==> src/rtl/pixel_frame_streamer.sv <==
// Raster-order frame reader feeding the median filter pixel input; line blanking optional via PIXEL_STREAMER_BLANKING_EN.
// First valid READ_LATENCY+2 cycles after start is accepted; downstream has no backpressure, so reads run back-to-back.

package median_filter_pkg;
   typedef logic [7:0] pixel_t;
endpackage

interface pixel_valid_if;
   import median_filter_pkg::*;
   logic   valid;
   pixel_t pixel;
   modport master (output valid, output pixel);
   modport slave  (input valid, input pixel);
endinterface

module pixel_frame_streamer
   import median_filter_pkg::*;
#(
   parameter int IMAGE_LEN    = 1080,
   parameter int IMAGE_HEIGHT = 720,
   parameter int READ_LATENCY = 1,
`ifdef PIXEL_STREAMER_BLANKING_EN
   parameter int H_BLANK      = 16,
`endif
   localparam int N_PIX  = IMAGE_LEN * IMAGE_HEIGHT,
   localparam int ADDR_W = (N_PIX > 1) ? $clog2(N_PIX) : 1
)(
   input  logic              clk,
   input  logic              rst,
   input  logic              start_i,
   output logic              rd_en_o,
   output logic [ADDR_W-1:0] rd_addr_o,
   input  pixel_t            rd_data_i,
   output logic              busy_o,
   output logic              done_o,
   pixel_valid_if.master     pixel_valid_if_o
);

   localparam int COL_W = (IMAGE_LEN > 1) ? $clog2(IMAGE_LEN) : 1;
   localparam int ROW_W = (IMAGE_HEIGHT > 1) ? $clog2(IMAGE_HEIGHT) : 1;
   localparam logic [COL_W-1:0] COL_LAST = COL_W'(IMAGE_LEN - 1);
   localparam logic [ROW_W-1:0] ROW_LAST = ROW_W'(IMAGE_HEIGHT - 1);

   typedef enum logic [2:0] {
      IDLE,
      READ,
      DRAIN,
      DONE
`ifdef PIXEL_STREAMER_BLANKING_EN
      , HBLANK
`endif
   } state_t;

   state_t                  state;
   state_t                  state_nxt;
   logic [COL_W-1:0]        col;
   logic [ROW_W-1:0]        row;
   logic [ADDR_W-1:0]       addr;
   logic [READ_LATENCY-1:0] rd_pipe;
   logic [READ_LATENCY-1:0] rd_pipe_nxt;
   logic                    valid_q;
   pixel_t                  pixel_q;
   logic                    line_end;
   logic                    last_rd;

   assign line_end = (col == COL_LAST);
   assign last_rd  = line_end && (row == ROW_LAST);

`ifdef PIXEL_STREAMER_BLANKING_EN
   localparam int BLANK_W = (H_BLANK > 1) ? $clog2(H_BLANK) : 1;

   logic [BLANK_W-1:0] blank_cnt;
   logic               blank_end;

   assign blank_end = (blank_cnt == BLANK_W'(H_BLANK - 1));

   always_ff @(posedge clk) begin
      if (rst || state != HBLANK) begin
         blank_cnt <= '0;
      end else begin
         blank_cnt <= blank_cnt + BLANK_W'(1);
      end
   end
`endif

   always_ff @(posedge clk) begin
      if (rst) begin
         state <= IDLE;
      end else begin
         state <= state_nxt;
      end
   end

   always_comb begin
      state_nxt = state;
      rd_en_o   = 1'b0;
      done_o    = 1'b0;
      busy_o    = (state != IDLE);
      case (state)
         IDLE: begin
            if (start_i) state_nxt = READ;
         end
         READ: begin
            rd_en_o = 1'b1;
            if (last_rd) begin
               state_nxt = DRAIN;
            end
`ifdef PIXEL_STREAMER_BLANKING_EN
            else if (line_end && H_BLANK > 0) begin
               state_nxt = HBLANK;
            end
`endif
         end
`ifdef PIXEL_STREAMER_BLANKING_EN
         HBLANK: begin
            if (blank_end) state_nxt = READ;
         end
`endif
         // The output register still holds the final pixel here, so done lands one cycle after it.
         DRAIN: begin
            if (rd_pipe == '0) state_nxt = DONE;
         end
         DONE: begin
            done_o    = 1'b1;
            state_nxt = IDLE;
         end
         default: state_nxt = IDLE;
      endcase
   end

   // Address advances alongside col/row so no row*IMAGE_LEN product is ever formed.
   always_ff @(posedge clk) begin
      if (rst) begin
         col  <= '0;
         row  <= '0;
         addr <= '0;
      end else if (state == IDLE && start_i) begin
         col  <= '0;
         row  <= '0;
         addr <= '0;
      end else if (state == READ && !last_rd) begin
         addr <= addr + ADDR_W'(1);
         if (line_end) begin
            col <= '0;
            row <= row + ROW_W'(1);
         end else begin
            col <= col + COL_W'(1);
         end
      end
   end

   assign rd_addr_o = addr;

   always_comb begin
      rd_pipe_nxt    = rd_pipe << 1;
      rd_pipe_nxt[0] = rd_en_o;
   end

   always_ff @(posedge clk) begin
      if (rst) begin
         rd_pipe <= '0;
         valid_q <= 1'b0;
         pixel_q <= '0;
      end else begin
         rd_pipe <= rd_pipe_nxt;
         valid_q <= rd_pipe[READ_LATENCY-1];
         if (rd_pipe[READ_LATENCY-1]) pixel_q <= rd_data_i;
      end
   end

   assign pixel_valid_if_o.valid = valid_q;
   assign pixel_valid_if_o.pixel = pixel_q;

endmodule
==> src/flat_wrapper.sv <==
// flat-port wrapper written by rule: the top's interface ports become plain ports
module pixel_frame_streamer_flat import median_filter_pkg::*;
#(
   parameter int IMAGE_LEN    = 1080,
   parameter int IMAGE_HEIGHT = 720,
   parameter int READ_LATENCY = 1,

   localparam int N_PIX  = IMAGE_LEN * IMAGE_HEIGHT,
   localparam int ADDR_W = (N_PIX > 1) ? $clog2(N_PIX) : 1
)
  (clk, rst, start_i, rd_en_o, rd_addr_o, rd_data_i, busy_o, done_o, pixel_valid_if_o_valid, pixel_valid_if_o_pixel);
  pixel_valid_if pixel_valid_if_o_i ();
  input  logic clk;
  input  logic rst;
  input  logic start_i;
  output logic rd_en_o;
  output logic [ADDR_W-1:0] rd_addr_o;
  input  pixel_t rd_data_i;
  output logic busy_o;
  output logic done_o;
  output wire logic [$bits(pixel_valid_if_o_i.valid)-1:0] pixel_valid_if_o_valid;
  output wire logic [$bits(pixel_valid_if_o_i.pixel)-1:0] pixel_valid_if_o_pixel;
  assign pixel_valid_if_o_valid = pixel_valid_if_o_i.valid;
  assign pixel_valid_if_o_pixel = pixel_valid_if_o_i.pixel;
  pixel_frame_streamer #(.IMAGE_LEN(IMAGE_LEN), .IMAGE_HEIGHT(IMAGE_HEIGHT), .READ_LATENCY(READ_LATENCY)) u_core (.clk(clk), .rst(rst), .start_i(start_i), .rd_en_o(rd_en_o), .rd_addr_o(rd_addr_o), .rd_data_i(rd_data_i), .busy_o(busy_o), .done_o(done_o), .pixel_valid_if_o(pixel_valid_if_o_i));
endmodule
==> config.mk <==
export PLATFORM = asap7
export DESIGN_NAME = pixel_frame_streamer_flat
export DESIGN_NICKNAME = d
export VERILOG_FILES = /design/src/rtl/pixel_frame_streamer.sv /design/src/flat_wrapper.sv
export SDC_FILE = /design/constraint.sdc
export NUM_CORES = 1
export LEC_CHECK = 0
export ABC_AREA = 1
export BUFFER_PORTS_ARGS = -buffer_cell BUFx2_ASAP7_75t_R
export CORE_MARGIN = 1
export CORE_UTILIZATION = 55
export CORNER = BC
export CTS_BUF_LIST = BUFx4_ASAP7_75t_R BUFx8_ASAP7_75t_R
export CTS_CLUSTER_SIZE = 30
export DETAILED_ROUTE_END_ITERATION = 8
export PLACE_DENSITY = 0.75
export SKIP_CTS_REPAIR_TIMING = 1
export SLEW_MARGIN = 20
export SYNTH_ARGS = -nofsm -noshare
export SYNTH_HDL_FRONTEND = slang
export SYNTH_SLANG_ARGS = --single-unit
==> constraint.sdc <==
# times in ps, capacitances in fF
create_clock -name clk -period 550 [get_ports clk]
set_clock_uncertainty 15 [all_clocks]
set_input_delay 55 -clock clk [delete_from_list [all_inputs] [get_ports clk]]
set_output_delay 55 -clock clk [all_outputs]
set_load 1 [all_outputs]
Word-level counts from Yosys, hierarchy flattened
Index checks and enable logic that the tools add are counted.
Word-level totals
  flip-flop bits (word level): 54
  input bits: 11
  output and inout port bits: 32
  word-level logic and storage cells: 34
Cells by class
  add/sub/neg operators: 3
  eq/ne operators: 8
  mux-type cells: 7
  reduce and logical (&&, ||, !) cells: 9
Operators by type and width (number)
  $add 20x1->20 const B: 1
  $add 11x1->11 const B: 1
  $eq 11x11->1 const B: 1
  $mux 11: 1
  $add 10x1->10 const B: 1
  $eq 10x10->1 const B: 1
  $mux 3: 3
  $pmux 3 s3: 1
  $eq 3x2->1 const B: 2
  $ne 2x2->1 const B: 2
  $eq 3x1->1 const B: 1
  $logic_and 1x1->1: 3
  $logic_not 3->1: 1
  $reduce_and 3->1: 1
  $reduce_bool 3->1: 1
  $mux 1: 2
  $ne 2x1->1 const B: 1
  $reduce_and 2->1: 1
  $reduce_or 2->1: 1
  $logic_not 1->1: 1

Logic depth before layout (Yosys ltp)
Gate-level depths: netlist of the first run.
  depth after elaboration: 5
  gate-level depth with buffers: 10
  gate-level depth less buffers: 9

Worst setup path after synthesis of the first run
No wires, ideal clock.
  kind: register to register
  start: register u_core.col[9]
  end: register u_core.addr[13], in the netlist u_core.rd_addr_o[13]
  library setup time: 15.3 ps
  arrival: 193.7 ps
  data required time: 519.7 ps
  setup slack: 326.1 ps
  cell stages (with the launch flop): 9
  buffers on the path: 0
  clock period less this slack: 223.9 ps
  cells stage by stage: DFFHQNx1 > INVx2 > NOR3x2 > NAND2x2 > NOR2x2 > AOI21x1 > NAND2x1 > AND2x2 > NOR2x2
On the way
  longest elaborated chain between the ends: 4
Ends and longest elaborated chain
  from (decl): RTL line pixel_frame_streamer.sv:56  | logic [COL_W-1:0] col;
  from (signal assigned): RTL line pixel_frame_streamer.sv:147  | col <= col + COL_W'(1);
  $eq 11x11->1: RTL line pixel_frame_streamer.sv:66  | assign line_end = (col == COL_LAST);
  $logic_and 1x1->1: RTL line pixel_frame_streamer.sv:67  | assign last_rd = line_end && (row == ROW_LAST);
  $logic_not 1->1: RTL line pixel_frame_streamer.sv:141  | end else if (state == READ && !last_rd) begin
  $logic_and 1x1->1: RTL line pixel_frame_streamer.sv:141
  to (signal assigned): RTL line pixel_frame_streamer.sv:142  | addr <= addr + ADDR_W'(1);
  to (decl): RTL line pixel_frame_streamer.sv:58  | logic [ADDR_W-1:0] addr;
Every way passes these cells.
A chain may end at the register's enable or synchronous reset.

Worst setup path after layout of the first run
  start: register u_core.col[8]
  end: register u_core.addr[9], in the netlist u_core.rd_addr_o[9]
Same word-level chain as after synthesis.

==> results of run 1 <==
## kinds of logic after synthesis
group / count (synthesis)
compound gates: 89
xor+xnor: 15
buf+inv: 78
flops: 53
simple gates: 153
## placed cells by master (no fill, tap or decap), types with 12 or more instances in the layout
master    count
BUFx2        42
INVx1        61
DFFHQNx1     53
AO21x1       15
OA21x2       28
AOI21x1      32
OAI21x1      12
NAND2x1      45
AND2x2       12
XOR2x2       14
NOR2x1       52
## report_power, final
part / switching (mW) / internal (mW) / leakage, nW / total [mW]
clock network: 0.0490 / 0.0249 / 0.527 / 0.0739
registers: 0.00171 / 0.147 / 8.72 / 0.149
logic: 0.0167 / 0.0107 / 21.1 / 0.0274
total: 0.0675 / 0.183 / 30.3 / 0.250
## worst max path at each step
stage	startpoint	to	slack (ps)	cells past startpoint
CTS	u_core.col[8]	u_core.rd_addr_o[9]	267	9
global route	u_core.col[8]	u_core.rd_addr_o[9]	255	9
detailed placement	u_core.col[8]	u_core.rd_addr_o[9]	260	9
global placement	u_core.col[8]	u_core.rd_addr_o[9]	265	9
floorplan	u_core.col[9]	u_core.rd_addr_o[13]	326	8
finish	u_core.col[8]	u_core.rd_addr_o[9]	266	9
## routing by layer
layer  vias to the layer above  part of all wire [%]  GRT usage (%)
M1                        1283                     -              -
M2                        1587                    44           16.7
M3                          88                    48           15.0
M4                          17                   6.9           2.29
M5                           0                   1.9           1.71
M6                           0                     0              0
M7                           -                     0              0
## state kept, by name (all words and copies together) (netlist names)
register,count
u_core.rd_addr_o,20
u_core.col,11
u_core.pixel_valid_if_o.pixel,8
u_core.state,2
u_core.rd_pipe,1
u_core.pixel_valid_if_o.valid,1
u_core.row,10
## Yosys cell counts, drive strengths merged
| master | n |
|---|---|
| INV | 64 |
| NOR2 | 58 |
| DFFHQN | 53 |
| NAND2 | 47 |
| AOI21 | 32 |
| OA21 | 28 |
| AO21 | 15 |
| BUF | 14 |
| XOR2 | 14 |
| AND2 | 12 |
| NAND3 | 12 |
| OAI21 | 12 |
| AND3 | 11 |
| NOR3 | 10 |
| OR3 | 2 |
| AOI211 | 1 |
| OA211 | 1 |
| OR2 | 1 |
| XNOR2 | 1 |
## area by class of cell
type | instances | area share [%]
timing repair buffer | 44 | 6.22
tap | 68 | 3.81
multi-input combinational | 257 | 53.3
inverter | 64 | 5.63
sequential | 53 | 29.7
clock buffer | 5 | 0.980
clock inverter | 2 | 0.364
==> flow_metrics.py, run 1 <==
metrics = {
    "run_status": {
        "run_status": "complete, no violations",
    },
    "synthesis": {
        "synth_seq_area_share_pct": 32.5,
        "top_area_cells_in_the_synthesized_netlist": "DFFHQNx1 (33%), NOR2x1 (9.6%), NAND2x1 (8.3%)",
        "main_combinational_cell_family_by_area_after_synthesis": "simple AND/OR/NAND/NOR gates",
        "yosys.area_share.xor_xnor_pct": 5.07,
        "post_synthesis_compound_gate_area_fraction_pct": 20.2,
        "yosys.area.top_type": "DFFHQNx1",
        "synth_top_cell_area_share_pct": 32.5,
        "post_synth_num_cell_types": 28,
        "yosys.area_share.simple_pct": 33.2,
        "synth_adder_area_share_pct": 0,
        "synth_cells": 388,
        "syn_avg_cell_area_sq_um": 0.122,
        "ys_ff_latch": 53,
        "synthesis.area_sq_um": 47.5,
        "synth.yosys.warnings": 1,
        "syn_nets": 399,
    },
    "sta": {
        "final_total_negative_setup_slack_ps": 0,
        "worst_pin_slew_ps": 162,
        "finalHoldWorstSlack_ps": 1.39,
        "fmaxAchievable_ghz": 3.52,
        "finalSetupViolations": 0,
        "setup_ws_ps": 266,
        "period_share_pct": 51.6,
        "final.min_clock_period_ps": 284,
        "timing_max_transition_violations_final": 0,
        "timing.max_slew.rel_slack_pct": 49.2,
        "timing.final.hold_violations": 0,
        "rsz_0062_raised_after_global_routing": "false",
    },
    "worst_setup_path": {
        "reg2reg_setup_slack_ps": 266,
        "cp-end-kind": "flop",
        "worst-setup-path-type": "reg -> reg",
        "worstPathCellList": "NAND2x2, NOR2x2, NAND2x2, NOR2x2, AOI21x1, BUFx3, NAND3x1, NAND2x1, NOR2x1",
        "worst_setup_path_start_kind": "flop",
        "worst_path_max_delay_cell": "AOI21x1",
        "worst-path-buf-inv": 1,
        "rr_startpoint": "u_core.col[8]",
        "slowest_delay_ps": 61,
        "cp_data_arrival_time_ps": 315,
        "crit_path_max_fanout": 19,
        "path_delay_family": "simple AND/OR/NAND/NOR gates",
        "cp_data_required_time_ps": 581,
        "reg2regPathDepth": 9,
        "rr_endpoint": "u_core.rd_addr_o[9]",
    },
    "routing": {
        "route.vias.total": 2975,
        "wl_per_cell_um": 1.46,
        "detailroute.wirelength.m4_um": 50,
        "wl_m3_um": 343,
        "wirelength_m2_um": 315,
        "antenna_left": 0,
        "drt_pass1_iterations": 3,
        "route.detailed.drc": 0,
        "routed_wl_um": 722,
        "detail_route.iter0.violations": 44,
        "avgViaCountPerCell": 6.03,
    },
    "finish": {
        "drive_gt1_share_pct": 28.7,
        "num-nets-final": 436,
        "postLayoutCoreUtil_pct": 61.4,
        "area_growth_pct": 9.64,
        "n_fill_cell": 492,
        "register_area_sq_um": 15.5,
        "fin_area_sq_um": 52.1,
        "antennaDiodeCount": 0,
        "multiInputGateArea_sq_um": 27.8,
        "instances_no_fill": 493,
    },
    "cts": {
        "cts_root_buf": "BUFx4",
        "cts-htree-levels": 2,
        "cts_num_sinks": 53,
        "cts_max_path_bufs": 2,
        "clk_latency_ps": 45,
        "numCtsBuffers": 5,
        "cts_tree": "built",
        "clkTransAtPathRegs_ps": 23,
    },
    "placed_design": {
        "gpl.final_weighted_congestion": 0.542,
        "hpwlAfterDp_um": 541,
        "postPlaceCellArea_sq_um": 51.4,
        "pre_cts_setup_slack_ps": 260,
        "numPlacedInstances": 486,
        "portBuffers": 42,
    },
    "pwr": {
        "power.ir.vdd_worst_mv": 1.84,
        "total_leakage_power_nw": 30.3,
        "design_power_total_uw": 250,
        "pwr_density_cell_nw_per_um2": 4810,
    },
    "floorplan": {
        "boundaryPins": 43,
        "die_w_um": 11.3,
        "die_area_sq_um": 127,
        "placementRows": 34,
        "start_util_pct": 56.0,
        "core_area_sq_um": 84.8,
        "die_h_um": 11.3,
    },
    "global_routing": {
        "grt_pass1_vias": 2902,
        "global_route.usage.total_pct": 7.34,
        "grt.overflow.total": 0,
        "grt_max_degree": 24,
        "wire_length_of_the_first_global_routing_pass_mm": 1.24,
    },
    "worst_hold_path": {
        "whs_path_depth": 2,
        "min_delay_src": "rst",
        "timing.hold.worst.class": "in -> reg",
        "min_delay_worst_endpoint": "u_core.pixel_valid_if_o.valid",
    },
    "flow_run": {
        "drv_cap": 0,
    },
}
Note: power is estimated with default switching activity, not from simulation.
==> inputs of run 2 (changes only) <==
- PLACE_DENSITY: 0.75 -> 0.78
- clock period: 550 -> 230 ps (I/O delays scaled with it)
==> flow_metrics.py, run 2 (same netlist as run 1, synthesis figures left out) <==
metrics = {
    "worst_setup_path": {
        "worst-setup-path-type": "reg -> reg",
        "rr_startpoint": "u_core.col[10]",
        "cp_data_required_time_ps": 247,
        "worst_path_max_delay_cell": "DFFHQNx1",
        "worstPathCellList": "INVx8, NAND2x2, NOR2x2, NAND2x2, NOR2x2, AND3x1, BUFx3, NAND2x1, AOI21x1",
        "cp-end-kind": "flop",
        "worst_setup_path_start_kind": "flop",
        "cp_data_arrival_time_ps": 235,
        "rr_endpoint": "u_core.row[4]",
        "reg2regPathDepth": 9,
        "crit_path_max_fanout": 10,
        "reg2reg_setup_slack_ps": 12,
        "slowest_delay_ps": 53,
    },
    "cts": {
        "cts_root_buf": "BUFx4",
        "cts-htree-levels": 2,
        "clk_latency_ps": 45,
        "cts_max_path_bufs": 2,
        "numCtsBuffers": 5,
        "cts_num_sinks": 53,
        "cts_tree": "built",
        "clkTransAtPathRegs_ps": 23,
    },
    "sta": {
        "finalSetupViolations": 0,
        "timing_max_transition_violations_final": 0,
        "timing.max_slew.rel_slack_pct": 78.4,
        "setup_ws_ps": 12.2,
        "worst_pin_slew_ps": 69.1,
        "final.min_clock_period_ps": 218,
        "timing.final.hold_violations": 0,
        "final_total_negative_setup_slack_ps": 0,
        "fmaxAchievable_ghz": 4.59,
        "rsz_0062_raised_after_global_routing": "false",
        "period_share_pct": 94.7,
        "finalHoldWorstSlack_ps": 4.12,
    },
    "pwr": {
        "pwr_density_cell_nw_per_um2": 11300,
        "design_power_total_uw": 629,
        "total_leakage_power_nw": 34.0,
        "power.ir.vdd_worst_mv": 4.82,
    },
    "routing": {
        "detail_route.iter0.violations": 26,
        "route.detailed.drc": 0,
        "routed_wl_um": 786,
        "avgViaCountPerCell": 5.85,
        "antenna_left": 0,
        "route.vias.total": 3138,
        "wl_per_cell_um": 1.47,
        "drt_pass1_iterations": 2,
    },
    "run_status": {
        "run_status": "complete, no violations",
    },
    "floorplan": {
        "die_area_sq_um": 127,
        "die_w_um": 11.3,
        "die_h_um": 11.3,
        "start_util_pct": 56.0,
        "core_area_sq_um": 84.8,
        "boundaryPins": 43,
        "placementRows": 34,
    },
    "global_routing": {
        "grt_max_degree": 23,
        "grt_pass1_vias": 3071,
        "global_route.usage.total_pct": 7.81,
        "wire_length_of_the_first_global_routing_pass_mm": 1.31,
        "grt.overflow.total": 0,
    },
    "finish": {
        "num-nets-final": 478,
        "drive_gt1_share_pct": 35.3,
        "layout.cells.most_common_list": "BUFx2 (62), INVx1 (61), DFFHQNx1 (53)",
        "fin_area_sq_um": 55.7,
        "antennaDiodeCount": 0,
        "area_growth_pct": 17.3,
        "commonest_non_fill_non_tap_cell_in_the_layout": "BUFx2",
        "instances_no_fill": 536,
        "postLayoutCoreUtil_pct": 65.7,
        "largest_reg_flops": 20,
    },
    "placed_design": {
        "postPlaceCellArea_sq_um": 53.4,
        "numPlacedInstances": 508,
        "portBuffers": 42,
        "gpl.final_weighted_congestion": 0.564,
        "pre_cts_setup_slack_ps": 12.4,
        "hpwlAfterDp_um": 589,
    },
    "worst_hold_path": {
        "min_delay_src": "rst",
        "min_delay_worst_endpoint": "u_core.pixel_valid_if_o.valid",
        "timing.hold.worst.class": "in -> reg",
        "whs_path_depth": 5,
    },
    "flow_run": {
        "drv_cap": 0,
    },
}
run 2: per-layer routing:
layer	track usage (%)	vias to the layer above	routed length, um
M4	2.55	12	59
M1	-	1367	-
M3	16.5	108	392
M2	17.2	1651	321
M5	1.54	0	12
M6	0	0	0
M7	0	-	0
run 2: where the power goes:
| group | internal, mW | switching [mW] |
|---|---|---|
| logic | 0.0350 | 0.0445 |
| registers | 0.352 | 0.00330 |
| clock network | 0.0774 | 0.116 |
run 2: worst max path at each step:
| stage | start | to | slack [ps] | cells after the start |
|---|---|---|---|---|
| after floorplan | u_core.col[9] | u_core.rd_addr_o[13] | 6 | 8 |
| after global placement | u_core.row[3] | u_core.rd_addr_o[13] | 14 | 9 |
| after detailed placement | u_core.col[4] | u_core.rd_addr_o[0] | 12 | 8 |
| after CTS | u_core.row[3] | u_core.row[6] | 12 | 8 |
| after global routing | u_core.col[4] | u_core.rd_addr_o[5] | 4 | 9 |
| final | u_core.col[10] | u_core.row[4] | 12 | 9 |
run 2: layout make-up:
type	count	area [sq um]
Sequential cell	53	15.5
Timing Repair Buffer	86	6.74
Multi-Input combinational cell	257	27.8
Clock buffer	6	0.685
Tap cell	68	1.98
Inverter	64	2.93
Fill cell	456	29.1
Clock inverter	2	0.160
run 2: critical path: cells and delay by family (launching register included):
kind	cells	cell delay, ps
AND/OR/NAND/NOR	6	91
flip-flops	1	53
AO/OA/AOI/OAI	1	8
buffers and inverters	2	36
==> inputs of run 3 (changes only) <==
- CELL_PAD_IN_SITES_DETAIL_PLACEMENT: default -> 1
- CELL_PAD_IN_SITES_GLOBAL_PLACEMENT: default -> 2
- CORE_UTILIZATION: 55 -> 35
- HOLD_SLACK_MARGIN: default -> 3.0
- PLACE_DENSITY: 0.78 -> 0.77
- SETUP_SLACK_MARGIN: default -> 20.0
==> flow_metrics.py, run 3 (same netlist as run 1, synthesis figures left out) <==
metrics = {
    "floorplan": {
        "placementRows": 42,
        "start_util_pct": 36.1,
        "die_area_sq_um": 186,
        "core_area_sq_um": 132,
        "die_w_um": 13.6,
        "die_h_um": 13.6,
        "boundaryPins": 43,
    },
    "sta": {
        "timing_max_transition_violations_final": 0,
        "timing.final.hold_violations": 0,
        "final.min_clock_period_ps": 204,
        "timing.max_slew.rel_slack_pct": 80.9,
        "finalSetupViolations": 0,
        "period_share_pct": 88.9,
        "fmaxAchievable_ghz": 4.89,
        "final_total_negative_setup_slack_ps": 0,
        "worst_pin_slew_ps": 61.2,
        "rsz_0062_raised_after_global_routing": "true",
    },
    "global_routing": {
        "grt_max_degree": 23,
        "grt_pass1_vias": 3188,
        "global_route.usage.total_pct": 6.26,
        "wire_length_of_the_first_global_routing_pass_mm": 1.48,
        "grt.overflow.total": 0,
    },
    "cts": {
        "clkTransAtPathRegs_ps": 22,
        "cts_num_sinks": 53,
        "cts-htree-levels": 2,
        "cts_max_path_bufs": 2,
        "clk_latency_ps": 46,
        "numCtsBuffers": 5,
        "cts_tree": "built",
        "cts_root_buf": "BUFx4",
    },
    "worst_hold_path": {
        "timing.hold.worst.class": "in -> reg",
        "whs_path_depth": 5,
    },
    "finish": {
        "n_fill_cell": 896,
        "layout.cells.most_common_list": "BUFx2 (63), INVx1 (58), NOR2x1 (49)",
        "antennaDiodeCount": 0,
        "drive_gt1_share_pct": 42.7,
        "area_growth_pct": 25.6,
        "largest_reg_flops": 20,
        "commonest_non_fill_non_tap_cell_in_the_layout": "BUFx2",
        "num-nets-final": 507,
    },
    "worst_setup_path": {
        "cp_data_arrival_time_ps": 230,
        "reg2regPathDepth": 9,
        "cp_data_required_time_ps": 255,
        "crit_path_max_fanout": 7,
        "reg2reg_setup_slack_ps": 26,
        "worst_setup_path_start_kind": "flop",
        "cp-end-kind": "flop",
        "worst-setup-path-type": "reg -> reg",
    },
    "pwr": {
        "pwr_density_cell_nw_per_um2": 10600,
        "power.ir.vdd_worst_mv": 2.99,
        "design_power_total_uw": 632,
        "total_leakage_power_nw": 38.7,
    },
    "routing": {
        "drt_pass1_iterations": 3,
        "detail_route.iter0.violations": 26,
        "route.detailed.drc": 0,
        "route.vias.total": 3386,
        "wl_per_cell_um": 1.66,
        "detailroute.wirelength.m4_um": 59,
        "wl_m3_um": 473,
        "avgViaCountPerCell": 5.83,
        "antenna_left": 0,
        "routed_wl_um": 965,
        "wirelength_m2_um": 415,
    },
    "placed_design": {
        "hpwlAfterDp_um": 701,
        "portBuffers": 42,
        "gpl.final_weighted_congestion": 0.526,
    },
    "flow_run": {
        "drv_cap": 0,
    },
    "run_status": {
        "run_status": "complete, no violations",
    },
}
==> run 3: cell count changes in the layout (fill, tap and decap cells not counted), moves of 3 or more <==
| cell | delta |
|---|---|
| BUFx3 | +21 |
| BUFx6f | +7 |
| DFFHQNx1 | -5 |
| DFFHQNx2 | +5 |
| INVx1 | -3 |
| INVx2 | +4 |
| NAND2x1 | -6 |
| NAND2x2 | +6 |
| NOR2x1 | -3 |
| NOR2x2 | +3 |
==> run 3: final cells by class <==
cell class	instances	area (sq um)	area share [%]
sequential	53	15.5	26.0
multi-input combinational	257	28.3	47.4
inverter	64	2.97	4.99
clock inverter	2	0.117	0.196
clock buffer	6	0.612	1.03
tap	84	2.45	4.11
timing repair buffer	115	9.67	16.2
==> run 3: per-layer routing <==
metal	GRT usage (%)	vias to the layer above	share of wire, %
M5	1.44	0	1.8
M6	0	0	0
M4	2.47	16	6.1
M1	-	1425	-
M7	0	-	0
M2	13.7	1849	43
M3	12.8	96	49
==> run 3: worst paths after layout <==
path	to	startpoint
min reg2reg	u_core.rd_addr_o[10]	u_core.rd_addr_o[10]
min	u_core.pixel_valid_if_o.pixel[4]	rd_data_i[4]
max reg2reg	u_core.col[2]	u_core.col[10]
max	u_core.col[2]	u_core.col[10]
==> run 3: critical path, cell delays in order, from the launching register on <==
cell	delay, ps
DFFHQNx2	52
INVx8	7
NAND2x2	10
NOR2x2	9
NAND2x2	11
NOR2x2	10
AOI21x1	28
BUFx6f	24
AO21x1	14
AND2x2	14
==> run 3: report_power, final <==
group	internal, mW	switching, mW	total (mW)
clock	0.0659	0.116	0.182
combinational	0.0443	0.0490	0.0934
sequential	0.352	0.00387	0.356
==> run 3: stage by stage <==
step / utilization, % / setup slack [ps] / instances / instance area [sq um] / hold slack, ps
after floorplan: - / 9.13 / 388 / 47.9 / 3.21
after global placement: 41.7 / 13.7 / 530 / 55.0 / 18.1
after detailed placement: 41.7 / 11.7 / 530 / 55.0 / 17.9
after CTS: 42.3 / 11.2 / 538 / 55.7 / -33.2
after global routing: 45.3 / 18.6 / 581 / 59.6 / 8.16
final: 45.3 / 25.5 / 581 / 59.6 / 10.2
